### src/rtl/uart_tx_word_arbiter.sv
// rtl/uart_tx_word_arbiter.sv - round-robin arbiter feeding 32-bit words to a byte UART, MSB first
module uart_tx_word_arbiter #(
    parameter int N_REQ       = 4,
    parameter int TIMEOUT_CYC = 65535,
    parameter int PTR_W       = 2
) (
    input  logic                  sys_clk,
    input  logic                  reset,
    input  logic [N_REQ-1:0]      req,
    input  logic [32*N_REQ-1:0]   word_in,
    output logic [N_REQ-1:0]      grant,
    output logic [N_REQ-1:0]      done,
    output logic                  err,
    output logic [PTR_W-1:0]      owner,
    output logic                  busy,
    output logic [7:0]            tx_data,
    output logic                  tx_en,
    input  logic                  tx_done
);

    localparam int CNT_W = (TIMEOUT_CYC > 2) ? $clog2(TIMEOUT_CYC) : 1;
    localparam logic [CNT_W-1:0] CNT_LAST = CNT_W'(TIMEOUT_CYC - 1);

    typedef enum logic [1:0] {IDLE, SEND, WAIT} state_t;

    state_t            state;
    logic [PTR_W-1:0]  ptr;
    logic [31:0]       shift;
    logic [1:0]        byte_idx;
    logic [CNT_W-1:0]  cnt;

    logic [PTR_W-1:0]  pick;
    logic              pick_vld;
    logic [31:0]       sel_word;

    // Round-robin search upward from ptr+1; iterating downward leaves the nearest hit in pick
    always_comb begin
        pick     = '0;
        pick_vld = 1'b0;
        for (int i = N_REQ; i >= 1; i--) begin
            int               c;
            logic [PTR_W-1:0] cidx;
            c = int'(ptr) + i;
            if (c >= N_REQ) begin
                c = c - N_REQ;
            end
            cidx = PTR_W'(c);
            if (req[cidx]) begin
                pick     = cidx;
                pick_vld = 1'b1;
            end
        end
    end

    // Word of the selected requester
    always_comb begin
        sel_word = '0;
        for (int i = 0; i < N_REQ; i++) begin
            if (pick == PTR_W'(i)) begin
                sel_word = word_in[32*i +: 32];
            end
        end
    end

    // Arbitration and byte-sequencing FSM; every output is a register
    always_ff @(posedge sys_clk or negedge reset) begin
        if (!reset) begin
            state    <= IDLE;
            ptr      <= PTR_W'(N_REQ - 1);
            shift    <= '0;
            byte_idx <= '0;
            cnt      <= '0;
            grant    <= '0;
            done     <= '0;
            err      <= 1'b0;
            owner    <= '0;
            busy     <= 1'b0;
            tx_data  <= '0;
            tx_en    <= 1'b0;
        end else begin
            grant <= '0;
            done  <= '0;
            err   <= 1'b0;
            case (state)
                IDLE: begin
                    tx_en <= 1'b0;
                    if (pick_vld) begin
                        shift    <= sel_word;
                        owner    <= pick;
                        ptr      <= pick;
                        grant    <= N_REQ'(1) << pick;
                        busy     <= 1'b1;
                        byte_idx <= '0;
                        state    <= SEND;
                    end
                end
                SEND: begin
                    tx_data <= shift[31:24];
                    tx_en   <= 1'b1;
                    shift   <= {shift[23:0], 8'h00};
                    cnt     <= '0;
                    state   <= WAIT;
                end
                WAIT: begin
                    tx_en <= 1'b0;
                    // tx_done during our own tx_en cycle belongs to no byte of ours yet
                    if (tx_done && !tx_en) begin
                        if (byte_idx == 2'd3) begin
                            done  <= N_REQ'(1) << owner;
                            busy  <= 1'b0;
                            state <= IDLE;
                        end else begin
                            byte_idx <= byte_idx + 2'd1;
                            state    <= SEND;
                        end
                    end else if (cnt == CNT_LAST) begin
                        err   <= 1'b1;
                        busy  <= 1'b0;
                        state <= IDLE;
                    end else if (cnt != '1) begin
                        cnt <= cnt + CNT_W'(1);
                    end
                end
                default: begin
                    state <= IDLE;
                end
            endcase
        end
    end

endmodule

### config.mk
export PLATFORM = asap7
export DESIGN_NAME = uart_tx_word_arbiter
export DESIGN_NICKNAME = d
export VERILOG_FILES = /design/src/rtl/uart_tx_word_arbiter.sv
export SDC_FILE = /design/constraint.sdc
export NUM_CORES = 1
export LEC_CHECK = 0
export BUFFER_PORTS_ARGS = -buffer_cell BUFx3_ASAP7_75t_R
export CORE_ASPECT_RATIO = 0.7
export CORE_MARGIN = 1
export CORE_UTILIZATION = 45
export CORNER = BC
export DETAILED_ROUTE_END_ITERATION = 8
export PLACE_DENSITY = 0.72
export SLEW_MARGIN = 25
export SYNTH_ARGS = -nofsm -noshare
export SYNTH_HDL_FRONTEND = slang
export SYNTH_SLANG_ARGS = --single-unit
### constraint.sdc
# times in ps, capacitances in fF
create_clock -name sys_clk -period 330 [get_ports sys_clk]
set_input_delay 33 -clock sys_clk [delete_from_list [all_inputs] [get_ports sys_clk]]
set_output_delay 33 -clock sys_clk [all_outputs]
set_load 3 [all_outputs]
Word level (Yosys, flattened, before mapping)
Cells that the tools add are included.
{ "totals": {"wordCells": 116, "register_bits": 75, "input_bits": 135} }
{ "op_classes": {"n_reduce_logical": 15, "order_cmp": 8, "addsub": 10, "eq_ne": 16, "n_shift": 2, "muxes": 53} }
{ "op_table": {"columns": ["cell", "n"], "rows": [
  ["$mux 32", 5],
  ["$pmux 32 s2", 1],
  ["$mux 16", 3],
  ["$pmux 16 s2", 1],
  ["$mux 2", 14],
  ["$mux 4", 5],
  ["$add 16x1->16 const B", 1],
  ["$eq 16x16->1 const B", 1],
  ["$mux 1", 16],
  ["$ne 16x16->1 const B", 1],
  ["$lt 2x3->1 const B", 4],
  ["$ne 2x2->1 const B", 6],
  ["$reduce_and 4->1", 3],
  ["$ge 3x3->1 const B", 3],
  ["$bmux 1 s2", 4],
  ["$eq 2x2->1 const B", 4],
  ["$reduce_bool 2->1", 4],
  ["$shl 1x2->4 const A", 2],
  ["$sub 2x1->2 const B", 4],
  ["$add 2x2->3 const B", 2],
  ["$ne 3x3->1 const B", 2],
  ["$pmux 2 s3", 1],
  ["$reduce_and 2->1", 3],
  ["$add 2x3->4 const B", 1],
  ["10 further kinds", 13]
]} }

Longest topological paths before layout
Gate-level depths: netlist of run 1.
{ "depth": {"depth_word": 16, "depth_mapped": 8} }

Worst setup path before layout of run 1
No wires, ideal clock.
{ "synth_timing": {"kind": "register to register", "startpoint": "register cnt[9]", "endpoint": "register cnt[6]", "n_path_buf": 1, "stages_incl_launch_ff": 8, "required_time_ps": 315.4, "t_arrival_ps": 212.3, "slack_ps": 103.1, "path_cell_list": "DFFASRHQNx1 OR4x1 OR5x2 OA21x2 BUFx6f AND4x2 XNOR2x2 AND2x2"} }
{ "synth_via": {"elab_chain_len": 3, "elab_cells_between_ends": 5} }
{ "synth_lines": {"columns": ["element", "line", "source"], "rows": [
  ["start: declaration", "30", "logic [CNT_W-1:0] cnt;"],
  ["start signal: assignment", "121", "cnt <= cnt + CNT_W'(1);"],
  ["$ne 16x16->1 or $eq 16x16->1 (tied branches)", "120, 116", null],
  ["$ne 2x2->1 (no source line)", null, null],
  ["$reduce_and 4->1 (no source line) *", null, null]
]} }
Mark *: on every way between the ends. The rest lies on a longest branch, timed or not.
A chain may end at the register's enable or synchronous reset.

Final worst setup path of run 1
{ "layout_timing": {"startpoint": "register ptr[1]", "endpoint": "register shift[6]"} }
{ "layout_via": {"elab_chain_len": 16, "elab_cells_between_ends": 44} }
{ "layout_lines": {"columns": ["element", "line", "source"], "rows": [
  ["start: declaration", "27", "logic [PTR_W-1:0] ptr;"],
  ["start signal: assignment", "69", "ptr <= PTR_W'(N_REQ - 1);"],
  ["start signal: assignment", "90", "ptr <= pick;"],
  ["$add 2x3->4", "43", "c = int'(ptr) + i;"],
  ["$ge 4x3->1 or $sub 2x1->2 (tied branches)", "44, 45", null],
  ["$mux 2", "44", "if (c >= N_REQ) begin"],
  ["$bmux 1 s2", "48", "if (req[cidx]) begin"],
  ["$mux 1 (implied by the code)", "48", null],
  ["$mux 2 (4 in a row)", "48", null],
  ["$logic_not 2->1", "59", "if (pick == PTR_W'(i)) begin"],
  ["$mux 32 (4 in a row)", "59", null],
  ["$mux 32", "87", "if (pick_vld) begin"],
  ["$pmux 32 s2", "84", "case (state)"],
  ["end signal: assignment", "88", "shift <= sel_word;"],
  ["end signal: assignment", "100", "shift <= {shift[23:0], 8'h00};"],
  ["end: declaration", "28", "logic [31:0] shift;"]
]} }
Several ways; a longest one is shown, not always the timed one. The select of a mux whose other input is x is not followed.

==> metrics, run 1 <==
status=finished, final reports clean; Clk pin slew, worst setup/hold paths=20 ps; cell mode on critical path=AO21x1; Sink Count=75; largest net degree at the start of global routing=59; Synth warnings=1; Clk Latency, worst-skew pair=49 ps; RSZ-0062 raised after global routing=no; post-synth top area share=40.1%; Site Rows=38; nature of the critical path startpoint=register; Final setup viols=0; first drt pass iteration count=4; number of port buffers=155; # resized after CTS=0; count leader, synth=DFFASRHQNx1; CP endpoint kind=register; area growth from synthesis to layout=25.9%; Hold Crit Class=in -> reg; synthesized cell area=70.9 sq um; H-tree level count=3; Leak Pwr=46.8 nW; DP HPWL=1.41 mm; worst endpoint required time=365 ps; R2R setup slack=51 ps; cells on worst reg2reg path=7; global-route wire length before repair=2.87 mm; root buffer cell=BUFx4; Via density=7.90; CTS buffer count=9; final wirelength=1.89 mm; total negative setup slack=0 ps; Slowest-stage cell, CP=DFFASRHQNx1; hold path endpoint=shift[5]; crit-path cells=INVx2 -> AO21x1 -> AOI22x1 -> BUFx3 -> NAND2x1 -> AO21x1 -> AO221x1; Post-synth top cells=75 x DFFASRHQNx1, 42 x AND4x1, 42 x BUFx2; syn_area_per_cell=0.139 sq um; largest fanout on the critical path=35; number of buffers and inverters on the critical path=2; worst-margin pin slew=149 ps; post-route clock skew=3.65 ps; total global routing overflow=0; Max IR drop VDD=6310 uV; CP max stage delay=54 ps; worst setup margin=51.0 ps; critical path class=reg -> reg; hold path depth=3; I/O pin cnt=156; pwr/cell area=21600 nW/um^2; Final Cycle Share=84.5%; CP delay by family, top=compound AO/OA/AOI/OAI gates; share of layout cells above drive strength 1=39.4%; core area=153 sq um; FMAX=3.58 GHz; WP data arrival=314 ps; Mapped Cells=510; via count=6286; MaxCap Viol Count=0; post-layout min period=279 ps; die area=213 sq um; FF-to-FF End=shift[6]; # nets final=850; cts hold-fix bufs=0; residual DRC count=0; die height=12.5 microns; worst rel slew slack=53.6%; initial core utilization=46.2%; vias in the first global route=5641; Die W=17.0 microns; RePlAce Congestion=0.583; TritonCTS clock tree=done; library cells used by synthesis=36; number of fill cells in the layout=816; DR WL/cell=2.38 microns; pre-CTS setup slack=60.2 ps; min-delay src=word_in[101]; CTS Buffer Depth=2; final hold vios=0; Seq cells post-synth=75; DRT iter0 DRCs=228; postcts setup bufs=0; ANT cells=0; FFs w/ async S/R, synth=100%; all-layer global routing usage=10.7%; antenna-violating nets left=0; register area share after synthesis=40.1%; fin. max-slew vios=0; Critical R2R Launch=ptr[1]; top cells by area, synth=DFFASRHQNx1 40%, OA211x2 6.4%, AND4x1 6.0%, AO21x1 4.6%, BUFx2 4.3%; prevailing post-synth register cell=DFFASRHQNx1; area leader, netlist=DFFASRHQNx1
layer usage:
metal	vias to the layer above	global-route usage, %	routed length [microns]
M1	2258	-	-
M2	3348	27.3	739
M3	564	18.2	786
M4	114	4.05	271
M5	2	3.49	95
M6	0	0	1
M7	-	0	0
metrics by stage:
step	hold slack (ps)	instances	power [mW]	utilization, %	cell area, sq um
CTS	5.58	795	1.92	58.2	89.3
detailed placement	41.1	779	1.69	56.9	87.4
global placement	40.1	779	1.68	56.9	87.4
global route	8.74	796	1.99	58.2	89.3
floorplan	7.21	584	1.52	-	74.2
finish	10.2	796	1.93	58.2	89.3
state kept, by name, summed over array words and instances (netlist names):
signal / count
grant: 4
byte_idx: 2
busy: 1
ptr: 2
owner: 2
tx_en: 1
cnt: 16
state: 2
done: 4
shift: 32
tx_data: 8
err: 1
area by class of cell:
type                       count  area [sq um]  share of cell area (%)
sequential                    75          28.4                    31.8
multi-input combinational    349          37.2                    41.7
tap                           76          2.22                    2.48
timing repair buffer         167          14.6                    16.3
tie                           75          3.28                    3.67
clock buffer                  10          1.15                    1.29
clock inverter                 6         0.744                   0.832
inverter                      38          1.68                    1.88
layout by cell type (no fill, tap or decap), types with 4 or more instances in the layout:
cell type,n
BUFx3,166
TIEHIx1,75
AND2x2,14
AO21x1,37
AOI21x1,4
OR3x1,30
OA22x2,12
AND4x1,42
AND3x1,28
OAI22x1,12
OA21x2,23
INVx1,37
AO221x1,20
DFFASRHQNx1,75
OR4x1,22
OAI21x1,19
OA211x2,39
NOR2x1,15
BUFx4,9
NAND2x1,12
cells by family (layout without fill, tap and decap cells):
logic type             Yosys count  in the layout  synth area share (%)
AND/OR/NAND/NOR                173            173                  23.1
AO/OA/AOI/OAI                  171            171                  28.3
buffers and inverters           85            221                  7.38
flip-flops                      75             75                  40.1
XOR/XNOR                         5              5                  1.15
other                            1             75                0.0617
worst max-delay path by stage:
stage                start       end  slack, ps  depth (start not counted)
detailed placement  ptr[1]  shift[3]         60                          7
finish              ptr[1]  shift[6]         51                          7
global route        ptr[1]  shift[3]         43                          7
global placement    ptr[1]  shift[5]         68                          7
CTS                 ptr[1]  shift[3]         55                          7
floorplan           cnt[9]    cnt[6]        103                          7
worst min-delay path, cell delays in order:
cell and delay, ps:
BUFx3 10, AO21x1 13, AO221x1 16
power by group:
group	switching, mW	leakage, nW	internal, mW
sequential	0.102	8.19	0.456
clock	0.136	1.32	0.0981
combinational	0.594	37.3	0.543
Power figures use the tool's default switching activity.
==> run 2: changes to the inputs <==
==> constraint.sdc (replaced) <==
# times in ps, capacitances in fF
create_clock -name sys_clk -period 273 [get_ports sys_clk]
set_input_delay 27.3 -clock sys_clk [delete_from_list [all_inputs] [get_ports sys_clk]]
set_output_delay 27.3 -clock sys_clk [all_outputs]
set_load 3 [all_outputs]
==> metrics, run 2 (synthesis results as in run 1) <==
root buffer cell=BUFx4; H-tree level count=3; most common cell after layout, fill and taps aside=BUFx3; Critical R2R Launch=ptr[0]; Leak Pwr=47.5 nW; worst endpoint required time=316 ps; Die W=17.0 microns; Max IR drop VDD=6970 uV; final hold vios=1; DR WL/cell=2.36 microns; Via density=7.80; FMAX=3.96 GHz; final wirelength=1.88 mm; global-route wire length before repair=2.91 mm; CP endpoint kind=register; antenna-violating nets left=0; post-route clock skew=3.34 ps; largest fanout on the critical path=41; total power=2.36 mW; I/O pin cnt=156; Final Cycle Share=92.4%; share of layout cells above drive strength 1=39.6%; number of port buffers=155; # nets final=852; Most flops, register=shift; worst-margin pin slew=176 ps; cts hold-fix bufs=1; worst rel slew slack=44.9%; CTS buffer count=9; Final setup viols=0; Clk pin slew, worst setup/hold paths=20 ps; worst hold margin=-1.01 ps; ANT cells=0; total negative setup slack=0 ps; RSZ-0062 raised after global routing=no; initial core utilization=46.2%; RePlAce Congestion=0.593; area growth from synthesis to layout=26.7%; nature of the critical path startpoint=register; die height=12.5 microns; TritonCTS clock tree=done; number of fill cells in the layout=816; CTS Buffer Depth=2; pwr/cell area=26300 nW/um^2; core area=153 sq um; largest net degree at the start of global routing=60; failing checks=negative hold slack; DRT iter0 DRCs=152; largest registers=shift x32, cnt x16, tx_data x8; Final Util=58.6%; first drt pass iteration count=4; critical path class=reg -> reg; MaxCap Viol Count=0; die area=213 sq um; vias in the first global route=5731; status=complete, but fails checks; Sink Count=75; Clk Latency, worst-skew pair=48 ps; DP HPWL=1.40 mm; Largest register FFs=32; # resized after CTS=0; fin. max-slew vios=0; WP data arrival=295 ps; all-layer global routing usage=10.7%; postcts setup bufs=0; Site Rows=38; post-layout min period=252 ps; most frequent cells in the layout=164 x BUFx3, 75 x DFFASRHQNx1, 75 x TIEHIx1; residual DRC count=0; via count=6223; crit path from=ptr[0]; Hold Crit Class=in -> async; total global routing overflow=0
-- run 2: changes by cell type in the layout (fill, tap and decap cells not counted), sizes merged --
cell  change
INV       -2
BUF       +4
-- run 2: final timing paths --
check | slack (ps) | end | cells after the start
setup / recovery | 21 | shift[14] | 6
hold / removal | -1 | tx_data[6] | 2
setup reg to reg | 21 | shift[14] | 6
hold reg to reg | 39 | cnt[11] | 1
max in group asynchronous | 170 | shift[4] | 3
min in group sys_clk | 4 | shift[7] | 3
-- run 2: per-layer routing --
metal	share of wire, %	routed length, microns	global-route usage (%)	vias up
M5	4.0	75	2.69	0
M4	17	320	4.95	92
M2	37	703	27.3	3264
M3	42	782	18.3	605
M1	-	-	-	2262
M6	0	0	0	0
M7	0	0	0	-
-- run 2: area by class of cell --
type / instances / area [sq um] / share of cell area [%]
Multi-Input combinational cell: 349 / 37.2 / 41.4
Clock buffer: 12 / 1.50 / 1.67
Timing Repair Buffer: 169 / 15.0 / 16.7
Inverter: 38 / 1.68 / 1.86
Sequential cell: 75 / 28.4 / 31.6
Clock inverter: 4 / 0.569 / 0.632
Tap cell: 76 / 2.22 / 2.46
Tie cell: 75 / 3.28 / 3.65
-- run 2: report_power, final --
part           internal, mW  switching (mW)
combinational         0.669           0.715
sequential            0.551           0.125
clock                 0.146           0.156
-- run 2: worst max-delay path, cell delays in order (launching register included) --
cell,delay [ps]
DFFASRHQNx1,61
AND2x2,25
OA31x2,19
OA21x2,41
OA211x2,49
OR4x1,26
AO21x1,15
-- run 2: per-stage QoR --
stage	setup slack, ps	std cells	hold WS, ps	area, sq um
after global placement	32.1	781	40.0	87.8
after floorplan	46.1	584	1.51	74.2
after detailed placement	30.2	781	39.8	87.8
after global routing	10.7	798	1.96	89.9
final	20.7	798	-1.01	89.9
after CTS	23.9	798	2.84	89.9
